`config.mk`:
```
export PLATFORM = ihp-sg13g2
export DESIGN_NAME = alu_cmd_sequencer
export DESIGN_NICKNAME = d
export VERILOG_FILES = /design/src/rtl/alu_cmd_sequencer.sv
export SDC_FILE = /design/constraint.sdc
export NUM_CORES = 1
export LEC_CHECK = 0
export ABC_AREA = 1
export ABC_CLOCK_PERIOD_IN_PS = 1400
export BUFFER_PORTS_ARGS = -buffer_cell sg13g2_buf_4
export CAP_MARGIN = 20
export CORE_MARGIN = 20
export CORE_UTILIZATION = 50
export DETAILED_ROUTE_END_ITERATION = 7
export PLACE_DENSITY = 0.77
export SETUP_SLACK_MARGIN = 0.1
export SYNTH_ARGS = -nofsm -noshare
export SYNTH_HDL_FRONTEND = slang
export SYNTH_SLANG_ARGS = --single-unit
```
`constraint.sdc`:
```
create_clock -name clk -period 1.4 [get_ports clk]
set_input_delay 0.42 -clock clk [delete_from_list [all_inputs] [get_ports clk]]
set_output_delay 0.42 -clock clk [all_outputs]
set_load 0.02 [all_outputs]
```
`src/rtl/alu_cmd_sequencer.sv`:
```
// alu_cmd_sequencer: command front-end for the TotalALU datapath.
// Takes one ALU command per valid/ready handshake and drives dataA/dataB/Signal.
// Single-cycle ops return one result (tag 0). MULTU is held for MUL_CYCLES,
// then MFHI/MFLO are issued and Hi (tag 1) and Lo (tag 2) are returned in order.
// Optional feature macro: ALU_SEQ_ILLEGAL_TRAP_EN. When it is defined, unsupported
// functs are trapped and reported with res_err. When it is undefined, every funct
// is forwarded to the ALU.
module alu_cmd_sequencer #(
   parameter int unsigned MUL_CYCLES = 33,
   parameter logic [5:0]  IDLE_FUNCT = 6'd36
) (
   input  logic        clk,
   input  logic        reset,
   input  logic        cmd_valid,
   output logic        cmd_ready,
   input  logic [5:0]  cmd_funct,
   input  logic [31:0] cmd_a,
   input  logic [31:0] cmd_b,
   output logic [31:0] dataA,
   output logic [31:0] dataB,
   output logic [5:0]  Signal,
   input  logic [31:0] alu_out,
   output logic        res_valid,
   input  logic        res_ready,
   output logic [31:0] res_data,
   output logic [1:0]  res_tag,
   output logic        res_err
);

   // ALU function codes this sequencer needs to know by name
   localparam logic [5:0] F_MULTU = 6'd25;
   localparam logic [5:0] F_MFHI  = 6'd16;
   localparam logic [5:0] F_MFLO  = 6'd18;

   // Last counter value of the multiply hold window
   localparam logic [5:0] MUL_LAST = 6'(MUL_CYCLES);

   // Result tags seen by the consumer
   localparam logic [1:0] TAG_SINGLE = 2'd0;
   localparam logic [1:0] TAG_HI     = 2'd1;
   localparam logic [1:0] TAG_LO     = 2'd2;

   typedef enum logic [2:0] {
      IDLE,
      EXEC,
      MUL,
      RDHI,
      RDLO,
      OUT_HI,
      OUT
   } state_t;

   state_t      state;
   logic [5:0]  counter;
   logic [31:0] hi_q;
   logic [31:0] lo_q;
   logic        accept;

   assign accept = cmd_valid & cmd_ready;

`ifdef ALU_SEQ_ILLEGAL_TRAP_EN
   // Pending trap: set when an unsupported funct is accepted, consumed in EXEC
   logic trap_q;

   function automatic logic is_supported(input logic [5:0] f);
      case (f)
         6'd36, 6'd37, 6'd32, 6'd34, 6'd42, 6'd2, 6'd25, 6'd16, 6'd18: is_supported = 1'b1;
         default:                                                      is_supported = 1'b0;
      endcase
   endfunction

   // Error flag: raised with a trapped result, cleared when that result is taken
   always_ff @(posedge clk) begin
      if (reset) begin
         res_err <= 1'b0;
         trap_q  <= 1'b0;
      end else begin
         case (state)
            IDLE: begin
               if (accept && cmd_funct != F_MULTU && !is_supported(cmd_funct)) begin
                  trap_q <= 1'b1;
               end
            end
            EXEC: begin
               if (trap_q) begin
                  res_err <= 1'b1;
                  trap_q  <= 1'b0;
               end
            end
            OUT: begin
               if (res_ready) begin
                  res_err <= 1'b0;
               end
            end
            default: begin
               res_err <= res_err;
            end
         endcase
      end
   end
`else
   assign res_err = 1'b0;
`endif

   // Main sequencer FSM: handshakes, ALU drive, multiply timing and result staging
   always_ff @(posedge clk) begin
      if (reset) begin
         state     <= IDLE;
         cmd_ready <= 1'b1;
         dataA     <= 32'd0;
         dataB     <= 32'd0;
         Signal    <= IDLE_FUNCT;
         res_valid <= 1'b0;
         res_data  <= 32'd0;
         res_tag   <= TAG_SINGLE;
         counter   <= 6'd0;
         hi_q      <= 32'd0;
         lo_q      <= 32'd0;
      end else begin
         case (state)
            IDLE: begin
               if (accept) begin
                  cmd_ready <= 1'b0;
                  dataA     <= cmd_a;
                  dataB     <= cmd_b;
                  if (cmd_funct == F_MULTU) begin
                     Signal  <= F_MULTU;
                     counter <= 6'd1;
                     state   <= MUL;
                  end
`ifdef ALU_SEQ_ILLEGAL_TRAP_EN
                  else if (!is_supported(cmd_funct)) begin
                     Signal <= IDLE_FUNCT;
                     state  <= EXEC;
                  end
`endif
                  else begin
                     Signal <= cmd_funct;
                     state  <= EXEC;
                  end
               end
            end

            EXEC: begin
`ifdef ALU_SEQ_ILLEGAL_TRAP_EN
               res_data  <= trap_q ? 32'd0 : alu_out;
`else
               res_data  <= alu_out;
`endif
               res_tag   <= TAG_SINGLE;
               res_valid <= 1'b1;
               Signal    <= IDLE_FUNCT;
               state     <= OUT;
            end

            MUL: begin
               if (counter == MUL_LAST) begin
                  Signal <= F_MFHI;
                  state  <= RDHI;
               end else begin
                  counter <= counter + 6'd1;
               end
            end

            RDHI: begin
               hi_q    <= alu_out;
               counter <= 6'd0;
               Signal  <= F_MFLO;
               state   <= RDLO;
            end

            RDLO: begin
               lo_q      <= alu_out;
               res_data  <= hi_q;
               res_tag   <= TAG_HI;
               res_valid <= 1'b1;
               Signal    <= IDLE_FUNCT;
               state     <= OUT_HI;
            end

            OUT_HI: begin
               if (res_ready) begin
                  res_data <= lo_q;
                  res_tag  <= TAG_LO;
                  state    <= OUT;
               end
            end

            OUT: begin
               if (res_ready) begin
                  res_valid <= 1'b0;
                  cmd_ready <= 1'b1;
                  state     <= IDLE;
               end
            end

            default: begin
               state     <= IDLE;
               cmd_ready <= 1'b1;
               Signal    <= IDLE_FUNCT;
               res_valid <= 1'b0;
               counter   <= 6'd0;
            end
         endcase
      end
   end

endmodule

```
==> results of run 1 <==
-- synthesized netlist by cell type --
master	n
buf_4	13
nor2b_1	6
nand2_1	35
a21o_1	2
a21oi_1	175
inv_2	5
inv_1	147
nand2b_1	1
a21oi_2	2
nor2_2	3
tiehi	1
o21ai_1	164
tielo	1
nor3_2	2
buf_16	1
nor2_1	50
nand2_2	7
nor4_1	1
inv_4	1
nor3_1	5
dfrbpq_1	179
a221oi_1	32
buf_1	28
buf_2	28
nand3b_1	1
nand3_1	16
a22oi_1	1
-- area by class of cell --
type / instances / area, µm²
Clock buffer: 49 / 1504
Sequential cell: 179 / 8773
Fill cell: 1302 / 7965
Multi-Input combinational cell: 503 / 4670
Timing Repair Buffer: 340 / 4253
Clock inverter: 13 / 70.76
Inverter: 153 / 851.0
Tie cell: 180 / 1306
-- worst max-delay path: stages, from the launching register on --
cell	delay [ns]
dfrbpq_2	0.22
inv_2	0.06
nand2_2	0.06
buf_1	0.09
o21ai_1	0.05
nor2_1	0.10
nand3_1	0.26
nor2_1	0.14
nor2_1	0.05
nor2b_1	0.05
-- what timing repair did --
action / in CTS / in global routing
setup buffers: 1 / 7
resized for setup: 2 / 11
cloned: 0 / 0
pin swaps: 1 / 4
endpoints found under the setup margin: 5 / 116
-- state kept, by name (all words and copies together), names as in the netlist --
register / count
cmd_ready: 1
res_data: 32
state: 3
res_valid: 1
dataA: 32
Signal: 6
dataB: 32
hi_q: 32
lo_q: 32
res_tag: 2
counter: 6
-- cell usage in the layout, fill, tap and decap left out, types with 2 or more instances in the layout --
cell type | synthesis | final
o21ai_1 | 164 | 164
nand2_2 | 7 | 8
buf_1 | 28 | 89
nor2b_1 | 6 | 5
a21o_1 | 2 | 2
a221oi_1 | 32 | 32
buf_16 | 1 | 16
buf_4 | 13 | 223
buf_8 | 0 | 41
nor2_1 | 50 | 47
inv_1 | 147 | 158
dfrbpq_2 | 0 | 2
buf_2 | 28 | 20
nor3_1 | 5 | 5
a21oi_1 | 175 | 175
nand2_1 | 35 | 34
a21oi_2 | 2 | 2
nand3_1 | 16 | 16
nor2_2 | 3 | 6
nor3_2 | 2 | 2
dfrbpq_1 | 179 | 177
tiehi | 1 | 179
inv_2 | 5 | 7
-- cells by family (layout without fill, tap and decap cells) --
kind of cell           Yosys count  in the layout
AOI/OAI and AO/OA              376            376
buffers and inverters          223            555
DFF                            179            179
and+or+nand+nor                127            127
other                            2            180
-- report_power, final --
part	internal, mW	switching [mW]	total, mW
registers	9.05	0.522	9.58
clock network	3.42	1.67	5.09
logic	2.36	3.10	5.46
total	14.8	5.29	20.1
-- layer usage --
metal | GRT usage (%) | vias to the layer above | share of wire (%)
Metal5 | 0 | - | 0.0087
Metal2 | 25.13 | 3332 | 53
Metal3 | 15.96 | 127 | 45
Metal4 | 0.1575 | 2 | 2.0
Metal1 | - | 4004 | -
-- final timing paths --
check | from | to | slack [ns] | depth (start not counted)
setup / recovery | state[1]$_SDFFE_PP0P_ | counter[5]$_SDFFE_PP0P_ | 0.19 | 9
hold / removal | reset | Signal[0]$_SDFFE_PP0P_ | 0.22 | 2
setup reg to reg | state[1]$_SDFFE_PP0P_ | counter[5]$_SDFFE_PP0P_ | 0.19 | 9
hold reg to reg | dataA[4]$_SDFFE_PP0P_ | dataA[4]$_SDFFE_PP0P_ | 0.29 | 2
-- per-stage QoR --
step / setup slack [ns] / std cells / utilization (%) / instance area, µm²
floorplan: 0.2717 / 1085 / - / 16260
global route: 0.06654 / 1417 / 72.90 / 21430
global placement: 0.09174 / 1347 / 67.20 / 19750
detailed placement: 0.06767 / 1347 / 67.20 / 19750
finish: 0.1872 / 1417 / 72.90 / 21430
CTS: 0.08954 / 1410 / 72.60 / 21340
==> results.json, run 1 <==
{
  "die-area_um2": 45370,
  "dr_wl_metal3_um": 15490,
  "yosys.area_share.simple_pct": 6.924,
  "htreeDepth": 5,
  "antenna_found_initial": 0,
  "yosys.area.top_type_share_pct": 58.60,
  "ys_seq_elements": 179,
  "first_iter_violations": 366,
  "portBuffers": 211,
  "vias": 7465,
  "synth_area_leaders": "dfrbpq_1 59%, a21oi_1 11%, o21ai_1 9.9%",
  "path_class": "register to register",
  "synthCells": 907,
  "start_util_pct": 50.91,
  "die_w_um": 213.0,
  "yosys_warnings": 1,
  "setup_viol": 0,
  "wl_metal4_um": 707,
  "hold_viol_final": 0,
  "clkTransAtPathRegs_ns": 0.03,
  "ant_nets": 0,
  "drv_fanout": 1,
  "grt_usage_pct": 10.05,
  "power.total_mw": 20.12,
  "yosys.cell_types.count": 27,
  "avgSynthCellArea_um2": 16.50,
  "ir_drop_uv": 22900,
  "routed_via_density": 5.268,
  "power_leakage_nw": 667.3,
  "wirelength_um": 34550,
  "die_h_um": 213.0,
  "relSlewSlack_pct": 89.64,
  "synth_top_area_cell": "dfrbpq_1",
  "drc": 0,
  "hold_path_class": "input pin to register",
  "gr-total-overflow": 0,
  "post_drt_wl_per_cell_um": 24.38,
  "synth.mux.area_fraction_pct": 0,
  "rows": 45,
  "grt_pass1_vias": 7642,
  "clk_latency_ns": 0.37,
  "syn_area_um2": 14960,
  "hold_ws_ns": 0.2250,
  "drv_cap": 0,
  "synth_comb_area_leader": "compound AO/OA/AOI/OAI gates",
  "synth_compound_gate_area_share_pct": 24.09,
  "holdBufCountCts": 0,
  "grt_first_pass_wirelength_um": 52750,
  "crit_required_ns": 1.65,
  "fin_tns_setup_ns": 0,
  "core_um2": 29390,
  "cts_buffers": 49,
  "wl_metal2_um": 18350,
  "n_tap_cell": 0,
  "place_congestion": 0.5641,
  "area_growth_pct": 43.20,
  "nets": 1512,
  "drv_slew": 0,
  "cp-end-kind": "register",
  "violations": "max-fanout violations",
  "skew_ns": 0.004281,
  "crit_fanout": 6,
  "grt_max_degree": 17,
  "dp_hpwl_um": 26810,
  "timing.fmax_mhz": 824.5,
  "first_pass_iters": 4,
  "cts_tree": "done",
  "clockRootBuffer": "buf_8",
  "drive_above_1_share_pct": 23.29,
  "worstMarginPinSlew_ns": 0.2599,
  "start_kind": "register",
  "cts_sinks": 179,
  "worstPathArrival_ns": 1.46,
  "rsz0062_at_grt": "no",
  "timing.final.crit_share_pct": 86.63,
  "clockBufferDepth": 3,
  "outcome": "complete, but fails checks",
  "diodes": 0,
  "period_needed_ns": 1.213,
  "io_pins": 213,
  "seq_area_frac_synth_pct": 58.60,
  "power_density_nw_per_um2": 939.1,
  "synth_xor_area_share_pct": 0
}
Power figures use the tool's default switching activity.
==> inputs of run 2 (changes only) <==
--- a/config.mk
+++ b/config.mk
@@ -6,14 +6,15 @@
 export NUM_CORES = 1
 export LEC_CHECK = 0
 export ABC_AREA = 1
-export ABC_CLOCK_PERIOD_IN_PS = 1400
+export ABC_CLOCK_PERIOD_IN_PS = 1000
 export BUFFER_PORTS_ARGS = -buffer_cell sg13g2_buf_4
 export CAP_MARGIN = 20
 export CORE_MARGIN = 20
-export CORE_UTILIZATION = 50
+export CORE_UTILIZATION = 49
 export DETAILED_ROUTE_END_ITERATION = 7
-export PLACE_DENSITY = 0.77
+export PLACE_DENSITY = 0.78
 export SETUP_SLACK_MARGIN = 0.1
+export SKIP_CTS_REPAIR_TIMING = 1
 export SYNTH_ARGS = -nofsm -noshare
 export SYNTH_HDL_FRONTEND = slang
 export SYNTH_SLANG_ARGS = --single-unit
==> constraint.sdc (replaced) <==
create_clock -name clk -period 1 [get_ports clk]
set_input_delay 0.3 -clock clk [delete_from_list [all_inputs] [get_ports clk]]
set_output_delay 0.3 -clock clk [all_outputs]
set_load 0.02 [all_outputs]
==> run 2 against run 1 <==
The run ends with max-fanout violations, negative setup slack unresolved. Setup slack got worse by 0.48 ns. Sequential power is 46% higher. Non-clock buffer count up 155. Design area grew 21%. Clock-buffer cell count grew 1. Power up 75%. Combinational power grew to 2.5 times the previous value. Final cell count grew 11%. Sequential share of layout area is 6.5 points lower. Routed wire length is 41% higher. Highest routed layer unchanged.
==> results.json, run 2 (synthesis gave the netlist of run 1 again) <==
{
  "outcome": "complete, but fails checks",
  "violations": "max-fanout violations, negative setup slack",
  "slowest_stage": "dfrbpq_2",
  "antenna_found_initial": 0,
  "rows": 45,
  "layout_commonest_cell": "buf_8",
  "crit_family": "simple AND/OR/NAND/NOR gates",
  "ir_drop_uv": 16210,
  "r2r_start": "state[1]$_SDFFE_PP0P_",
  "preCtsSetupSlack_ns": -0.2939,
  "layout.cells.non_filler": 1573,
  "drive_above_1_share_pct": 36.11,
  "die_w_um": 214.8,
  "hold_path_class": "input pin to register",
  "drv_fanout": 1,
  "cpPeakStageDelay_ns": 0.21,
  "clockRootBuffer": "buf_8",
  "fin_tns_setup_ns": -18.72,
  "place_congestion": 0.5241,
  "grt_usage_pct": 10.18,
  "grt_first_pass_wirelength_um": 54220,
  "vias": 9213,
  "crit_fanout": 6,
  "power_leakage_nw": 579.4,
  "fill_cells": 744,
  "first_iter_violations": 770,
  "htreeDepth": 5,
  "crit_buf_inv": 4,
  "rsz0062_at_grt": "yes",
  "hold_viol_final": 0,
  "die-area_um2": 46120,
  "ant_nets": 0,
  "critical_path.startpoint": "state[1]$_SDFFE_PP0P_",
  "place_area_um2": 20760,
  "clkTransAtPathRegs_ns": 0.03,
  "relSlewSlack_pct": 90.53,
  "clockBufferDepth": 3,
  "cts_buffers": 49,
  "placed_cells": 1412,
  "core_um2": 29640,
  "period_needed_ns": 1.293,
  "drv_slew": 0,
  "first_pass_iters": 4,
  "dr_wl_metal3_um": 19770,
  "worstMarginPinSlew_ns": 0.2374,
  "wirelength_um": 48640,
  "power_density_nw_per_um2": 1351,
  "timing.final.crit_share_pct": 129.3,
  "n_tap_cell": 0,
  "path_class": "register to register",
  "final_cell_area_um2": 26000,
  "diodes": 0,
  "clk_latency_ns": 0.37,
  "cts_sinks": 179,
  "grt_pass1_vias": 7935,
  "gr-total-overflow": 0,
  "start_kind": "register",
  "crit_required_ns": 1.23,
  "portBuffers": 211,
  "cts_tree": "done",
  "min_from": "cmd_b[9]",
  "drv_cap": 0,
  "area_growth_pct": 73.75,
  "post_drt_wl_per_cell_um": 30.92,
  "die_h_um": 214.8,
  "multiInputGateArea_um2": 4848,
  "skew_ns": 0.01018,
  "dp_hpwl_um": 27780,
  "setup_ws_ns": -0.2931,
  "wl_metal2_um": 25060,
  "nets": 1667,
  "setup_viol": 173,
  "routed_via_density": 5.857,
  "wl_metal4_um": 3777,
  "worstPathArrival_ns": 1.52,
  "drc": 0,
  "start_util_pct": 50.49,
  "critical_path.most_common_cell": "nand2_2",
  "grt_max_degree": 17,
  "regArea_um2": 8963,
  "cp_cell_sequence": "inv_4 -> buf_1 -> nor2_2 -> buf_2 -> nand2_2 -> nand2_2 -> nand2_2 -> buf_1 -> nand2_2 -> nor2_1 -> nor3_1",
  "timing.fmax_mhz": 773.3,
  "cp-end-kind": "register",
  "final_cell_mix": "194 x buf_8, 179 x tiehi, 164 x o21ai_1",
  "io_pins": 213
}
run 2: changes by cell type in the layout (fill, tap and decap cells not counted), moves of 16 or more:
cell / previous run / this run
dfrbpq_1: 177 / 72
buf_8: 41 / 194
buf_1: 89 / 158
buf_16: 16 / 49
nand2_2: 8 / 24
buf_4: 223 / 121
nand2_1: 34 / 18
dfrbpq_2: 2 / 107
run 2: worst paths after layout:
check	slack, ns	end	cells past startpoint
setup / recovery	-0.29	state[0]$_SDFFE_PP0P_	11
hold / removal	0.13	dataB[9]$_SDFFE_PP0P_	3
setup reg to reg	-0.29	state[0]$_SDFFE_PP0P_	11
hold reg to reg	0.29	hi_q[8]$_SDFFE_PP0P_	2
run 2: worst reg2reg max path: stages, from the launching register on:
cell,delay [ns]
dfrbpq_2,0.21
inv_4,0.04
buf_1,0.07
nor2_2,0.08
buf_2,0.11
nand2_2,0.10
nand2_2,0.08
nand2_2,0.12
buf_1,0.11
nand2_2,0.06
nor2_1,0.06
nor3_1,0.12
run 2: per-stage QoR:
stage	util (%)	total power, mW	hold slack [ns]
2_1_floorplan	-	18.01	0.2656
3_3_place_gp	70.02	21.60	0.2746
6_report	87.72	35.12	0.1328
3_5_place_dp	70.05	21.87	0.2775
4_1_cts	75.38	29.09	0.1024
5_1_grt	87.72	36.22	0.1027
run 2: report_power, final:
part / switching [mW] / internal [mW]
Combinational: 5.92 / 7.81
Sequential: 1.09 / 13.0
Clock: 2.55 / 4.80
run 2: layout make-up:
class	instances	area share (%)
Timing Repair Buffer	495	32.31
Multi-Input combinational cell	503	18.65
Clock buffer	50	5.813
Tie cell	180	5.025
Sequential cell	179	34.48
Clock inverter	13	0.2722
Inverter	153	3.462
run 2: routing by layer:
metal	track usage (%)	part of all wire, %	vias up
Metal3	16.88	41	528
Metal1	-	-	4326
Metal5	0	0.060	-
Metal4	0	7.8	4
Metal2	24.66	52	4355
==> inputs of run 3 (changes only) <==
==> constraint.sdc (replaced) <==
create_clock -name clk -period 1 [get_ports clk]
set_input_delay 0.3 -clock clk [delete_from_list [all_inputs] [get_ports clk]]
set_output_delay 0.3 -clock clk [all_outputs]
set_load 0.1 [all_outputs]
==> run 3 against run 2 <==
Routed wire length grew 20%. Clock-buffer cell count is the same. Utilization grew 5.5 points. Non-clock buffer count grew 5. Register-to-register slack lost 0.03 ns. Die area is the same. Flip-flop and latch count is the same. Power grew 20%. Final cell count grew 0.32%. The run still ends with max-fanout violations, negative setup slack unresolved. Design area grew 6.3%.
==> results.json, run 3 (synthesis gave the netlist of run 1 again) <==
{
  "ir_drop_uv": 23430,
  "hold_ws_ns": 0.1311,
  "reg2reg_slack_ns": -0.33,
  "start_util_pct": 50.49,
  "fin_tns_setup_ns": -28.07,
  "power_frac_seq_pct": 34.1,
  "drc": 0,
  "post_drt_wl_per_cell_um": 37.10,
  "portBuffers": 211,
  "layout.cells.non_filler": 1578,
  "outcome": "complete, but fails checks",
  "worstHoldPathCells": 3,
  "final_cell_mix": "179 x tiehi, 164 x o21ai_1, 162 x buf_1",
  "relSlewSlack_pct": 88.68,
  "cpPeakStageDelay_ns": 0.22,
  "reg2reg_depth": 10,
  "start_kind": "register",
  "wirelength_um": 58550,
  "drv_slew": 0,
  "antenna_found_initial": 0,
  "first_iter_violations": 1136,
  "clk_latency_ns": 0.38,
  "hold_end": "dataA[9]$_SDFFE_PP0P_",
  "ant_nets": 0,
  "r2r_start": "state[1]$_SDFFE_PP0P_",
  "power_leakage_nw": 556.3,
  "p_comb_share_pct": 48.2,
  "grt_first_pass_wirelength_um": 55140,
  "setup_viol": 206,
  "cts_buffers": 49,
  "nets": 1672,
  "die-area_um2": 46120,
  "placed_cells": 1416,
  "crit_buf_inv": 3,
  "grt_pass1_vias": 7812,
  "hold_path_class": "input pin to register",
  "dr_wl_metal3_um": 23310,
  "slowest_stage": "nand3_1",
  "timing.final.crit_share_pct": 132.5,
  "die_w_um": 214.8,
  "crit_family": "simple AND/OR/NAND/NOR gates",
  "dp_hpwl_um": 28590,
  "grt_max_degree": 17,
  "rsz0062_at_grt": "yes",
  "hold_viol_final": 0,
  "cts_sinks": 179,
  "core_um2": 29640,
  "cts_tree": "done",
  "period_needed_ns": 1.325,
  "skew_ns": 0.01148,
  "topRoutingLayerUsed": "Metal5",
  "diodes": 0,
  "preCtsSetupSlack_ns": -0.2444,
  "violations": "max-fanout violations, negative setup slack",
  "htreeDepth": 5,
  "power.total_mw": 42.24,
  "n_tap_cell": 0,
  "drv_fanout": 1,
  "min_from": "cmd_a[9]",
  "vias": 10123,
  "routed_via_density": 6.415,
  "timing.fmax_mhz": 754.6,
  "drive_above_1_share_pct": 36.88,
  "p_switching_mw": 14.82,
  "gr-total-overflow": 0,
  "area_growth_pct": 84.71,
  "path_class": "register to register",
  "r2r-end": "counter[5]$_SDFFE_PP0P_",
  "crit_required_ns": 1.24,
  "layout_commonest_cell": "tiehi",
  "place_congestion": 0.5233,
  "worstMarginPinSlew_ns": 0.2838,
  "crit_fanout": 4,
  "clockBufferDepth": 3,
  "first_pass_iters": 5,
  "power_density_nw_per_um2": 1528,
  "die_h_um": 214.8,
  "drv_cap": 0,
  "wl_metal4_um": 6189,
  "p_int_mw": 27.41,
  "io_pins": 213,
  "grt_usage_pct": 10.44,
  "cp_cell_sequence": "inv_2 -> nand2_2 -> buf_1 -> o21ai_1 -> nor2_1 -> nand3_1 -> buf_1 -> nor2_2 -> nor2_1 -> nor2b_1",
  "worstPathArrival_ns": 1.56,
  "rows": 45,
  "clockRootBuffer": "buf_8",
  "p_clk_share_pct": 17.7,
  "cp-end-kind": "register",
  "setup_ws_ns": -0.3252,
  "p_sw_share_pct": 35.09,
  "clkTransAtPathRegs_ns": 0.04,
  "wl_metal2_um": 28980
}
run 3: changes by cell type in the layout (fill, tap and decap cells not counted), sizes merged:
cell,delta
buf,+5
run 3: worst max-delay path by stage:
| stage | startpoint | to | cells past startpoint |
|---|---|---|---|
| after global placement | cmd_funct[0] | counter[2]$_SDFFE_PP0P_ | 9 |
| final | state[1]$_SDFFE_PP0P_ | counter[5]$_SDFFE_PP0P_ | 10 |
| after CTS | state[1]$_SDFFE_PP0P_ | lo_q[30]$_SDFFE_PP0P_ | 10 |
| after floorplan | state[0]$_SDFFE_PP0P_ | Signal[1]$_SDFFE_PP0P_ | 10 |
| after detailed placement | cmd_funct[0] | counter[3]$_SDFFE_PP0P_ | 9 |
| after global routing | state[0]$_SDFFE_PP0P_ | counter[5]$_SDFFE_PP0P_ | 11 |
run 3: per-layer routing:
layer	vias up	GRT usage, %
Metal2	4995	26.36
Metal1	4342	-
Metal5	-	0
Metal3	775	16.22
Metal4	11	0.3385
run 3: power groups by stage:
| stage | clock (mW) | sequential (mW) | combinational [mW] |
|---|---|---|---|
| finish | 7.49 | 14.4 | 20.3 |
| detailed placement | 0 | 13.5 | 13.0 |
| global route | 7.76 | 14.5 | 21.0 |
| global placement | 0 | 13.4 | 12.8 |
| floorplan | 0 | 18.3 | 3.78 |
| CTS | 7.19 | 13.4 | 13.1 |
run 3: worst reg2reg max path, stage delays in order (launching register included):
cell and delay [ns]:
dfrbpq_2 0.21, inv_2 0.05, nand2_2 0.05, buf_1 0.11, o21ai_1 0.10, nor2_1 0.13
nand3_1 0.22, buf_1 0.13, nor2_2 0.05, nor2_1 0.04, nor2b_1 0.08
run 3: per-stage QoR:
stage | area [µm²] | utilization, %
after floorplan | 16620 | -
after global placement | 20990 | 70.80
after detailed placement | 21000 | 70.85
after CTS | 22580 | 76.19
after global routing | 27640 | 93.25
final | 27640 | 93.25
run 3: cell type report:
| cell class | instances | area [µm²] |
|---|---|---|
| fillers | 486 | 1999 |
| tie cells | 180 | 1306 |
| clock buffers | 50 | 1511 |
| multi-input cells | 503 | 4915 |
| inverters | 153 | 899.9 |
| repair buffers | 500 | 9968 |
| clock inverters | 13 | 70.76 |
| flip-flops and latches | 179 | 8967 |
